===== config.mk =====
export PLATFORM = ihp-sg13g2
export DESIGN_NAME = control_unit
export DESIGN_NICKNAME = d
export VERILOG_FILES = /design/src/rtl/control_unit_pkg.sv /design/src/rtl/dec3to8.sv /design/src/rtl/control_unit.sv
export SDC_FILE = /design/constraint.sdc
export NUM_CORES = 1
export LEC_CHECK = 0
export BUFFER_PORTS_ARGS = -buffer_cell sg13g2_buf_4
export CAP_MARGIN = 10
export CELL_PAD_IN_SITES_DETAIL_PLACEMENT = 1
export CELL_PAD_IN_SITES_GLOBAL_PLACEMENT = 1
export CORE_MARGIN = 25
export CORE_UTILIZATION = 31
export DETAILED_ROUTE_END_ITERATION = 10
export GPL_ROUTABILITY_DRIVEN = 0
export PLACE_DENSITY = 0.72
export SLEW_MARGIN = 5
export SYNTH_ARGS = -nofsm -noshare
export SYNTH_HDL_FRONTEND = slang
export SYNTH_HIERARCHICAL = 1
export SYNTH_SLANG_ARGS = --single-unit
export TNS_END_PERCENT = 100

===== constraint.sdc =====
create_clock -name Clock -period 2.7 [get_ports Clock]
set_input_delay 0.135 -clock Clock [delete_from_list [all_inputs] [get_ports Clock]]
set_output_delay 0.135 -clock Clock [all_outputs]
set_load 0.005 [all_outputs]

===== src/rtl/control_unit_pkg.sv =====
// Shared constants and types for the multicycle processor control stage:
// instruction opcodes, step numbers and the per-step control bundle.
package control_unit_pkg;

  localparam int IW_DEF   = 9;
  localparam int NREG_DEF = 8;

  localparam logic [2:0] OP_MV  = 3'b000;
  localparam logic [2:0] OP_MVI = 3'b001;
  localparam logic [2:0] OP_ADD = 3'b010;
  localparam logic [2:0] OP_SUB = 3'b011;

  localparam logic [2:0] T0 = 3'd0;
  localparam logic [2:0] T1 = 3'd1;
  localparam logic [2:0] T2 = 3'd2;
  localparam logic [2:0] T3 = 3'd3;

  // Register selects name the operand field (X or Y) rather than a register.
  typedef struct packed {
    logic rin_x;
    logic rout_x;
    logic rout_y;
    logic din_out;
    logic ain;
    logic gin;
    logic gout;
    logic add_sub;
    logic done;
  } ctrl_t;

endpackage


===== src/rtl/dec3to8.sv =====
// 3-bit index to one-hot decoder with enable; all zeros when disabled.
module dec3to8 #(
  parameter int N = 8
) (
  input  logic [2:0]   idx_i,
  input  logic         en_i,
  output logic [N-1:0] onehot_o
);

  always_comb begin
    // NOTE: default assignment first, so no path through the block leaves the output unassigned (no latch).
    onehot_o = '0;
    if (en_i) onehot_o[idx_i] = 1'b1;
  end

endmodule


===== src/rtl/control_unit.sv =====
// Control stage: latches the instruction at T0, then drives the datapath
// enables for T1..T3 and asks the step counter to clear when done or idle.
module control_unit
  import control_unit_pkg::*;
#(
  parameter int IW   = IW_DEF,
  parameter int NREG = NREG_DEF
) (
  input  logic            Clock,
  input  logic            Resetn,
  input  logic            Run,
  input  logic [IW-1:0]   DIN,
  input  logic [2:0]      Tstep,
  output logic [NREG-1:0] Rin,
  output logic [NREG-1:0] Rout,
  output logic            DINout,
  output logic            Ain,
  output logic            Gin,
  output logic            Gout,
  output logic            AddSub,
  output logic            Done,
  output logic            Clear
);

  logic [IW-1:0]   ir_q, ir_d;
  logic            busy_q, busy_d;
  logic [2:0]      opcode, rx, ry;
  logic            active, is_alu;
  ctrl_t           ctrl;
  logic [NREG-1:0] x_hot, y_hot;

  assign opcode = ir_q[IW-1 -: 3];
  assign rx     = ir_q[5:3];
  assign ry     = ir_q[2:0];
  assign is_alu = (opcode == OP_ADD) || (opcode == OP_SUB);
  // Holding Resetn low must silence every enable even before the flops settle.
  assign active = Resetn & busy_q;

  always_ff @(posedge Clock or negedge Resetn) begin
    if (!Resetn) begin
      ir_q   <= '0;
      busy_q <= 1'b0;
    end else begin
      // NOTE: non-blocking so each register samples the pre-edge value of every other.
      ir_q   <= ir_d;
      busy_q <= busy_d;
    end
  end

  always_comb begin
    ir_d   = ir_q;
    busy_d = busy_q;
    if (Tstep == T0) begin
      busy_d = Run;
      if (Run) ir_d = DIN;
    end else if (Tstep > T3 || ctrl.done) begin
      busy_d = 1'b0;
    end
  end

  always_comb begin
    ctrl = '0;
    if (active) begin
      case (Tstep)
        T1: begin
          case (opcode)
            OP_MV: begin
              ctrl.rout_y = 1'b1;
              ctrl.rin_x  = 1'b1;
              ctrl.done   = 1'b1;
            end
            OP_MVI: begin
              ctrl.din_out = 1'b1;
              ctrl.rin_x   = 1'b1;
              ctrl.done    = 1'b1;
            end
            OP_ADD, OP_SUB: begin
              ctrl.rout_x = 1'b1;
              ctrl.ain    = 1'b1;
            end
            default: ctrl.done = 1'b1;
          endcase
        end
        T2: begin
          if (is_alu) begin
            ctrl.rout_y  = 1'b1;
            ctrl.gin     = 1'b1;
            ctrl.add_sub = (opcode == OP_SUB);
          end
        end
        T3: begin
          if (is_alu) begin
            ctrl.gout  = 1'b1;
            ctrl.rin_x = 1'b1;
            ctrl.done  = 1'b1;
          end
        end
        default: ;
      endcase
    end
  end

  dec3to8 #(.N(NREG)) u_dec_x (
    .idx_i    (rx),
    .en_i     (ctrl.rin_x | ctrl.rout_x),
    .onehot_o (x_hot)
  );

  dec3to8 #(.N(NREG)) u_dec_y (
    .idx_i    (ry),
    .en_i     (ctrl.rout_y),
    .onehot_o (y_hot)
  );

  assign Rin    = ctrl.rin_x  ? x_hot : '0;
  assign Rout   = (ctrl.rout_x ? x_hot : '0) | y_hot;
  assign DINout = ctrl.din_out;
  assign Ain    = ctrl.ain;
  assign Gin    = ctrl.gin;
  assign Gout   = ctrl.gout;
  assign AddSub = ctrl.add_sub;
  assign Done   = ctrl.done;
  // busy low at T1..T3 means a stray count (e.g. reset released mid-count).
  assign Clear  = ~Resetn | ctrl.done | ((Tstep == T0) & ~Run) | (Tstep > T3)
                | (~busy_q & (Tstep != T0));

endmodule


After elaboration in Yosys (flattened, before gate mapping)
Cells that the tools add are included.
{"block": "word_totals", "ff_bits": 10, "inputBits": 15, "elab_cells": 62, "out_inout_bits": 23}
{"block": "op_classes", "magnitude_cmp": 5, "bitwise_logic": 12, "n_eq_ne": 6, "n_mux": 26, "n_reduce_logical": 11}
{"op": "$mux W8", "n": 4}
{"op": "$mux W1", "n": 15}
{"op": "$eq A3 B2 Y1 const B", "n": 4}
{"op": "$mux W9", "n": 1}
{"op": "$lt A3 B4 Y1 const B", "n": 2}
{"op": "$or A8 B8 Y8", "n": 1}
{"op": "$demux W1 S3", "n": 2}
{"op": "$eq A3 B1 Y1 const B", "n": 2}
{"op": "$ge A3 B1 Y1 const B", "n": 2}
{"op": "$logic_not A3 Y1", "n": 2}
{"op": "$pmux W1 S2", "n": 3}
{"op": "$or A1 B1 Y1", "n": 5}
{"op": "$reduce_or A2 Y1", "n": 2}
{"op": "$and A1 B1 Y1", "n": 3}
{"op": "$gt A3 B2 Y1 const B", "n": 1}
{"op": "$not A1 Y1", "n": 3}
{"op": "$reduce_bool A3 Y1", "n": 1}
{"op": "$logic_and A1 B1 Y1", "n": 2}
{"op": "$logic_or A1 B1 Y1", "n": 2}
{"op": "$mux W2", "n": 1}
{"op": "$reduce_and A2 Y1", "n": 1}
{"op": "$reduce_bool A2 Y1", "n": 1}

Depth between registers and ports, before layout
Gate-level depths: netlist (run 1).
{"block": "logic_depth", "word_depth": 9, "depth_mapped": 7, "ltp_nobuf": 7}

Cells and area by module
Netlist (run 1), hierarchy kept.
{"module": "control_unit", "n_inst": 1, "cells_each": 68, "area_per_inst_um2": 1139.4, "seq_area_each_um2": 489.9}
{"module": "dec3to8", "n_inst": 2, "cells_each": 13, "area_per_inst_um2": 119.8, "seq_area_each_um2": 0.0}

Worst setup path before layout (run 1)
OpenSTA, ideal clock, no wires.
{"block": "synth_timing", "path_type": "reg2out", "start": "register ir_q[8]", "end": "output port Rout[1]", "path_slack_ns": 1.576, "n_path_buf": 0, "t_required_ns": 2.565, "path_stages_with_launch": 8, "arrival_time_ns": 0.989, "cell_sequence": "dfrbpq_1 > nand3b_1 > nor3_2 > nor2b_1 > or2_1 > nand2_2 > nor3_1 > a21o_1"}
{"item": "start, declared", "line": "control_unit.sv:25", "text": "logic [IW-1:0] ir_q, ir_d;"}
{"item": "start signal, assigned", "line": "control_unit.sv:45", "text": "ir_q <= ir_d;"}
{"item": "end, declared", "line": "control_unit.sv:15", "text": "output logic [NREG-1:0] Rout,"}

==> impl_metrics.yaml, run 1 <==
run_status:
  status: "finished clean"
die:
  core_area_mm2: 0.004257
  ioPinCount: 38
  die_w_um: 116.7
  fp-row-count: 17
  taps: 0
  die_area_mm2: 0.01362
  start_util_pct: 32.40
  die_h_um: 116.7
clock_tree:
  cts_tree: "done"
  cts.sinks: 10
  cts_buffer_depth: 2
  ctsResizeCount: 0
  clk_pin_slew_worst_paths_ps: 70
  cts_buffers: 3
  cts_setup_buffers: 0
  root_buffer: "buf_2"
  clk-insertion-delay-late_ps: 170
  ctsHtreeMaxLevel: 1
  cts_hold_buf: 0
cells_and_area:
  nFillCells: 299
  final_common_cell: "buf_4"
  finalCoreUtilization_pct: 46.16
  multi_input_area_um2: 860.0
  regArea_um2: 489.9
  fin_nets: 154
  area.growth.synth_to_final_pct: 42.50
  drive_gt1_share_pct: 37.23
  antenna_cells: 0
  layout_common_cells: "37 x buf_4, 12 x nor2b_1, 12 x nor2_1, 10 x dfrbpq_1, 9 x mux2_1"
critical_path:
  worstPathArrival_ps: 1490
  cp-start-kind: "register"
  crit_path_end_kind: "output pin"
  path_max_fanout: 4
  crit_type: "register to output pin"
  worstPathRequired_ps: 2570
sta:
  fanout_violations: 0
  finalClockSkew_ps: 14.58
  fmax_mhz: 614.8
  slew_headroom_pct: 87.17
  rsz0062_at_grt: "false"
  fin_setup_tns_ps: 0
  finalMaxSlewViolations: 0
  worst_pin_slew_ps: 321.8
  hold_violations: 0
  setup_viol: 0
  period_needed_ps: 1626
  setup_ws_ps: 1074
  min_period_over_period_pct: 60.24
placed_design:
  dpl.hpwl_mm: 3.322
  pre_cts_ws_ps: 1290
  numPortBuffers: 37
pwr:
  pwr-share-clk_pct: 14.7
  swShare_pct: 20.56
  ir_drop_v: 0.001213
  p_leak_nw: 146.1
  seq_power_share_pct: 69.0
  power_w: 0.0003751
  internal_power_w: 0.0002979
  switchingPower_w: 0.00007712
  power-per-cell-area_mw_per_mm2: 190.9
  combPwrFrac_pct: 16.3
grt:
  gr-total-overflow: 0
  grt_max_degree: 9
  antenna_found_initial: 0
  grt_pass1_vias: 859
  grt_pass1_wl_mm: 5.810
  grt_util_all_layers_pct: 3.869
detailed_routing:
  wl_mm: 3.838
  detail-route-antenna-nets: 0
  drc: 0
  wire_per_inst_um: 28.01
  via_per_inst: 5.526
  dr.pass1.iters: 4
  num_vias: 757
  drt_iter0_drc: 27
logic_synthesis:
  syn_nets: 109
  yosysSeqAreaShare_pct: 35.53
  synth_seq_cells: 10
  syn_inst: 94
  synth_flop_cell: "dfrbpq_1"
  yosys_warnings: 5
  netlist_area_mm2: 0.001379
  avgSynthCellArea_um2: 14.67
  yosysUniqueCellTypes: 23
job:
  maxCapViolCount: 0
worst_hold_path:
  hold_path_class: "primary input to register"
## stage by stage
step / instance area, µm² / hold slack (ps) / instances
5_1_grt: 1965 / 141.1 / 137
3_3_place_gp: 1938 / 329.7 / 134
2_1_floorplan: 1379 / 232.0 / 94
6_report: 1965 / 146.6 / 137
3_5_place_dp: 1938 / 330.9 / 134
4_1_cts: 1965 / 151.0 / 137
## cell families (layout without fill, tap and decap cells)
group / count (synthesis) / in the layout / synth area share (%)
buffers and inverters: 5 / 48 / 2.105
multiplexers: 9 / 9 / 11.84
AO/OA/AOI/OAI: 15 / 15 / 12.37
flip-flops: 10 / 10 / 35.53
AND/OR/NAND/NOR: 55 / 55 / 38.16
## power by group through the flow
| stage | Clock (W) | Combinational (W) | Sequential [W] |
|---|---|---|---|
| 4_1_cts | 0.0000556 | 0.0000614 | 0.000259 |
| 3_5_place_dp | 0 | 0.0000610 | 0.000263 |
| 3_3_place_gp | 0 | 0.0000601 | 0.000262 |
| 6_report | 0.0000552 | 0.0000611 | 0.000259 |
| 2_1_floorplan | 0 | 0.0000400 | 0.000256 |
| 5_1_grt | 0.0000604 | 0.0000665 | 0.000263 |
## registers in the layout, indices dropped and copies added, names as in the netlist
signal  count
busy_q      1
ir_q        9
## final cells by class
class	instances	share of cell area (%)
multi-input cells	79	43.77
repair buffers	41	28.81
flip-flops and latches	10	24.93
clock buffers	3	1.385
inverters	4	1.108
## routing by layer
layer	wire length (µm)	up-vias	track usage (%)
Metal1	-	413	-
Metal4	4	0	0
Metal3	1906	4	6.993
Metal5	0	-	0
Metal2	1927	340	8.639
## final timing paths
path,slack (ps),depth (start not counted),endpoint,startpoint
min in group asynchronous,380,2,ir_q[8],Resetn
worst min register to register,350,1,ir_q[6],ir_q[6]
worst min-delay path,150,2,ir_q[6],DIN[6]
worst max register to register,1880,4,busy_q,ir_q[7]
worst max-delay path,1070,8,Rout[1],busy_q
max in group asynchronous,2080,3,ir_q[0],Resetn
## cell usage after synthesis (3+ instances only)
cell	instances	area, µm²
a21o_1	8	101.6
dfrbpq_1	10	489.9
inv_1	4	21.77
mux2_1	9	163.3
nand2_1	5	36.29
nand2b_1	5	45.36
nor2_1	12	87.09
nor2b_1	12	108.9
nor3_2	4	65.32
o21ai_1	5	45.36
or2_1	3	27.22
## critical path: stages, from the launching register on
cell and delay [ps]:
dfrbpq_1 210, nand2_1 130, nor4_1 310, nor2b_1 180
or2_1 110, nand2_2 80, nor3_1 110, a21o_1 100
buf_4 90
(Power assumes the default switching activity.)
==> run 2: changes to the inputs <==
==> constraint.sdc (replaced) <==
create_clock -name Clock -period 1.6 [get_ports Clock]
set_input_delay 0.08 -clock Clock [delete_from_list [all_inputs] [get_ports Clock]]
set_output_delay 0.08 -clock Clock [all_outputs]
set_load 0.005 [all_outputs]
==> run 2 against run 1 <==
Against the previous run: first-iteration DRC count increased by 59%; non-clock buffer count increased by 1; clock skew decreased by 13 ps; design area increased by 1.3%; power increased by 68%; global-route usage increased by 0.10 points; worst setup slack got worse by 950 ps; via count increased by 0.79%; final cell count increased by 0.73%; critical path type unchanged.
==> impl_metrics.yaml, run 2 (synthesized netlist as in run 1, its figures left out) <==
run_status:
  status: "finished clean"
sta:
  fanout_violations: 0
  fin_setup_tns_ps: 0
  setup_viol: 0
  worst_pin_slew_ps: 319.7
  min_period_over_period_pct: 92.13
  finalClockSkew_ps: 1.468
  slew_headroom_pct: 87.25
  period_needed_ps: 1474
  fmax_mhz: 678.4
  hold_violations: 0
  finalMaxSlewViolations: 0
clock_tree:
  cts.sinks: 10
  cts_buffer_depth: 2
  cts_buffers: 3
  clk_pin_slew_worst_paths_ps: 60
  cts_tree: "done"
  ctsHtreeMaxLevel: 1
  root_buffer: "buf_2"
  clk-insertion-delay-late_ps: 160
critical_path:
  r2r_slack_ps: 790
  path_max_fanout: 5
  worstPathRequired_ps: 1520
  crit_path_end_kind: "output pin"
  crit_type: "register to output pin"
  worstPathArrival_ps: 1390
  crit_chain: "nand3b_1 > nor3_2 > nor2b_2 > or2_1 > nand2_2 > nor3_1 > a21o_1 > buf_4"
  crit_slowest_cell: "dfrbpq_1"
  slowest_delay_ps: 230
  cp-start-kind: "register"
grt:
  grt_util_all_layers_pct: 3.972
  grt_max_degree: 9
  grt_pass1_vias: 881
  grt_pass1_wl_mm: 5.889
  antenna_found_initial: 0
  gr-total-overflow: 0
cells_and_area:
  nFillCells: 312
  layout_common_cells: "37 x buf_4, 12 x nor2_1, 11 x nor2b_1, 10 x dfrbpq_1, 9 x mux2_1"
  finalCoreUtilization_pct: 46.76
  fin_nets: 155
  drive_gt1_share_pct: 39.13
  largest_register: "ir_q"
  largestRegisters: "ir_q (9), busy_q (1)"
  largest_reg_flops: 9
  area.growth.synth_to_final_pct: 44.34
  antenna_cells: 0
  final_common_cell: "buf_4"
  design_area_mm2: 0.001990
detailed_routing:
  metal3_wirelength_mm: 1.894
  num_vias: 763
  wl_mm: 3.754
  wl_metal4_um: 0
  drt_iter0_drc: 43
  via_per_inst: 5.529
  drc: 0
  drt-metal2-wl_mm: 1.859
  detail-route-antenna-nets: 0
  wire_per_inst_um: 27.20
  dr.pass1.iters: 3
pwr:
  p_leak_nw: 141.3
  ir_drop_v: 0.004680
  power-per-cell-area_mw_per_mm2: 315.8
die:
  taps: 0
  die_area_mm2: 0.01362
  ioPinCount: 38
  fp-row-count: 17
  start_util_pct: 32.40
  die_w_um: 116.7
  core_area_mm2: 0.004257
  die_h_um: 116.7
job:
  maxCapViolCount: 0
placed_design:
  dpl.hpwl_mm: 3.308
  dpl_cell_area_mm2: 0.001938
  numPortBuffers: 37
worst_hold_path:
  hold_path_class: "primary input to register"
-- run 2: path summary, 6_finish.rpt --
check                           startpoint  endpoint  cells past startpoint
worst max register to register     ir_q[7]    busy_q                      4
worst min-delay path                DIN[6]   ir_q[6]                      2
worst max-delay path               ir_q[8]   Rout[1]                      8
worst min register to register     ir_q[0]   ir_q[0]                      1
min in group asynchronous           Resetn   ir_q[7]                      1
max in group asynchronous           Resetn   ir_q[8]                      2
-- run 2: worst max-delay path: cells and delay by family, from the launching register on --
kind / cells / cell delay (ps)
buffers and inverters: 1 / 90
DFF: 1 / 230
AOI/OAI and AO/OA: 1 / 110
and+or+nand+nor: 6 / 810
-- run 2: cell type report --
cell class                 count  area (µm²)  share of cell area, %
multi-input combinational     79       878.2                  44.12
timing repair buffer          42       573.4                  28.81
clock buffer                   3       27.22                  1.367
inverter                       4       21.77                  1.094
sequential                    10       489.9                  24.61
-- run 2: what timing repair did --
| item | in CTS | in global routing |
|---|---|---|
| hold buffers | 0 | 0 |
| gates resized for setup | 0 | 3 |
| setup endpoints to repair | 0 | 12 |
| setup buffers | 0 | 1 |
-- run 2: power breakdown --
part	switching [W]	total (W)	internal [W]
clock network	0.0000513	0.0000887	0.0000373
logic	0.0000355	0.000103	0.0000674
registers	0.0000388	0.000437	0.000398
total	0.000126	0.000629	0.000503
-- run 2: per-layer routing --
| metal | track usage, % | vias up | share of wire (%) |
|---|---|---|---|
| Metal1 | - | 413 | - |
| Metal2 | 9.082 | 350 | 50 |
| Metal3 | 7.019 | 0 | 50 |
| Metal4 | 0 | 0 | 0 |
| Metal5 | 0 | - | 0 |
-- run 2: metrics by stage --
stage / total power, W / setup slack [ps] / std cells / hold WS [ps]
detailed placement: 0.0005441 / 291.4 / 134 / 277.8
floorplan: 0.0004991 / 531.2 / 94 / 177.0
global placement: 0.0005413 / 303.8 / 134 / 274.2
global route: 0.0006591 / -16.24 / 138 / 87.87
CTS: 0.0006308 / 96.69 / 137 / 98.95
finish: 0.0006286 / 126.0 / 138 / 103.0
==> run 3: changes to the inputs <==
--- a/config.mk
+++ b/config.mk
@@ -5,7 +5,7 @@
 export SDC_FILE = /design/constraint.sdc
 export NUM_CORES = 1
 export LEC_CHECK = 0
-export BUFFER_PORTS_ARGS = -buffer_cell sg13g2_buf_4
+export BUFFER_PORTS_ARGS = -buffer_cell sg13g2_buf_2
 export CAP_MARGIN = 10
 export CELL_PAD_IN_SITES_DETAIL_PLACEMENT = 1
 export CELL_PAD_IN_SITES_GLOBAL_PLACEMENT = 1
@@ -14,6 +14,7 @@
 export DETAILED_ROUTE_END_ITERATION = 10
 export GPL_ROUTABILITY_DRIVEN = 0
 export PLACE_DENSITY = 0.72
+export RECOVER_POWER = 50
 export SLEW_MARGIN = 5
 export SYNTH_ARGS = -nofsm -noshare
 export SYNTH_HDL_FRONTEND = slang
==> run 3 against run 2 <==
Against the previous run: maximum frequency rose by 0.92%; first-iteration DRC count rose by 7.0%; sequential power about the same; via count up 1.3%; hold slack gained 1.6 ps; utilization decreased by 4.8 points; worst setup slack better by 13 ps.
==> impl_metrics.yaml, run 3 (synthesized netlist as in run 1, its figures left out) <==
run_status:
  status: "finished clean"
sta:
  fin_setup_tns_ps: 0
  hold_violations: 0
  setup_ws_ps: 139.5
  period_needed_ps: 1461
  fanout_violations: 0
  whs_ps: 104.6
  finalClockSkew_ps: 2.527
  finalMaxSlewViolations: 0
  min_period_over_period_pct: 91.28
  worst_pin_slew_ps: 346.0
  fmax_mhz: 684.7
  setup_viol: 0
  slew_headroom_pct: 86.20
  rsz0062_at_grt: "false"
cells_and_area:
  largestRegisters: "ir_q (9), busy_q (1)"
  finalCoreUtilization_pct: 41.94
  antenna_cells: 0
  final_common_cell: "buf_2"
  layout_common_cells: "38 x buf_2, 13 x nor2_1, 11 x nor2b_1, 10 x dfrbpq_1, 9 x mux2_1"
  drive_gt1_share_pct: 35.97
  largest_reg_flops: 9
  largest_register: "ir_q"
  area.growth.synth_to_final_pct: 29.47
  fin_nets: 156
pwr:
  internal_power_w: 0.0004950
  switchingPower_w: 0.0001268
  pwr-share-clk_pct: 14.2
  power_w: 0.0006219
  p_leak_nw: 146.3
  combPwrFrac_pct: 15.4
  ir_drop_v: 0.001672
  swShare_pct: 20.38
  power-per-cell-area_mw_per_mm2: 348.3
  seq_power_share_pct: 70.4
placed_design:
  dpl.hpwl_mm: 3.299
  pre_cts_ws_ps: 282.3
  numPortBuffers: 37
die:
  die_h_um: 116.7
  core_area_mm2: 0.004257
  fp-row-count: 17
  start_util_pct: 32.40
  taps: 0
  ioPinCount: 38
  die_area_mm2: 0.01362
  die_w_um: 116.7
critical_path:
  cp-start-kind: "register"
  worstPathArrival_ps: 1380
  ff2ff_path_depth: 5
  crit_path_end_kind: "output pin"
  path_max_fanout: 5
  crit_type: "register to output pin"
  r2r_slack_ps: 760
  worst_r2r_endpoint: "busy_q"
  worstPathRequired_ps: 1520
  reg2reg_from: "ir_q[7]"
worst_hold_path:
  hold_path_class: "primary input to register"
  holdPathStages: 2
  hold-path-endpoint: "ir_q[2]"
  hold_path.startpoint: "DIN[2]"
detailed_routing:
  detail-route-antenna-nets: 0
  dr.pass1.iters: 4
  wl_mm: 3.831
  wire_per_inst_um: 27.56
  num_vias: 773
  drc: 0
  drt_iter0_drc: 46
  via_per_inst: 5.561
grt:
  top_usage_layer: "Metal2"
  grtUsagemetal3_pct: 6.812
  metal2_usage_pct: 8.435
  metal4_usage_pct: 0
  antenna_found_initial: 0
  grt_pass1_vias: 829
  gr-total-overflow: 0
  grt_pass1_wl_mm: 5.673
  grt_max_degree: 9
  grt_util_all_layers_pct: 3.773
job:
  maxCapViolCount: 0
clock_tree:
  cts.sinks: 10
  root_buffer: "buf_2"
  clk-insertion-delay-late_ps: 160
  ctsHtreeMaxLevel: 1
  clk_pin_slew_worst_paths_ps: 60
  cts_buffer_depth: 2
  cts_buffers: 3
  cts_tree: "done"
==> run 3: stage by stage <==
stage                     instance area, µm²  instances
after global placement                  1736        134
final                                   1785        139
after floorplan                         1379         94
after detailed placement                1736        134
after global routing                    1785        139
after CTS                               1764        137
==> run 3: worst max path at each step <==
stage,startpoint,endpoint,slack (ps),cells after the start
6_report,ir_q[7],Rin[7],140,8
5_1_grt,ir_q[7],Rin[1],3,8
4_1_cts,ir_q[8],Rout[1],80,8
3_5_place_dp,ir_q[8],Rout[1],280,8
3_3_place_gp,ir_q[8],Rout[1],340,8
2_1_floorplan,ir_q[8],Rout[1],530,7
==> run 3: final cells by class <==
cell class                 count  area [µm²]
multi-input combinational     79       870.9
sequential                    10       489.9
clock buffer                   3       27.22
fill                         335        2471
timing repair buffer          43       375.6
inverter                       4       21.77
==> run 3: power groups by stage <==
stage / clock network (W) / logic [W] / registers (W)
after floorplan: 0 / 0.0000674 / 0.000432
after global placement: 0 / 0.0000919 / 0.000441
after detailed placement: 0 / 0.0000952 / 0.000444
after CTS: 0.0000923 / 0.0000956 / 0.000438
after global routing: 0.000102 / 0.000106 / 0.000444
final: 0.0000884 / 0.0000959 / 0.000438
==> run 3: critical path, stage by stage (launching register included) <==
cell	delay (ps)
dfrbpq_1	240
nand3b_1	140
nor3_2	160
nand2_1	120
o21ai_1	100
nand2_2	100
nor2_1	140
nor2b_1	140
buf_2	90
==> run 3: per-layer routing <==
layer	wire length [µm]	vias up	part of all wire [%]
Metal5	0	-	0
Metal3	1929	9	50
Metal4	30	0	0.78
Metal1	-	415	-
Metal2	1870	349	49
==> run 3: what timing repair did <==
action / in CTS / in global routing
setup buffers: 0 / 2
endpoints found under the setup margin: 0 / 6
gates resized for setup: 0 / 2
hold buffers: 0 / 0
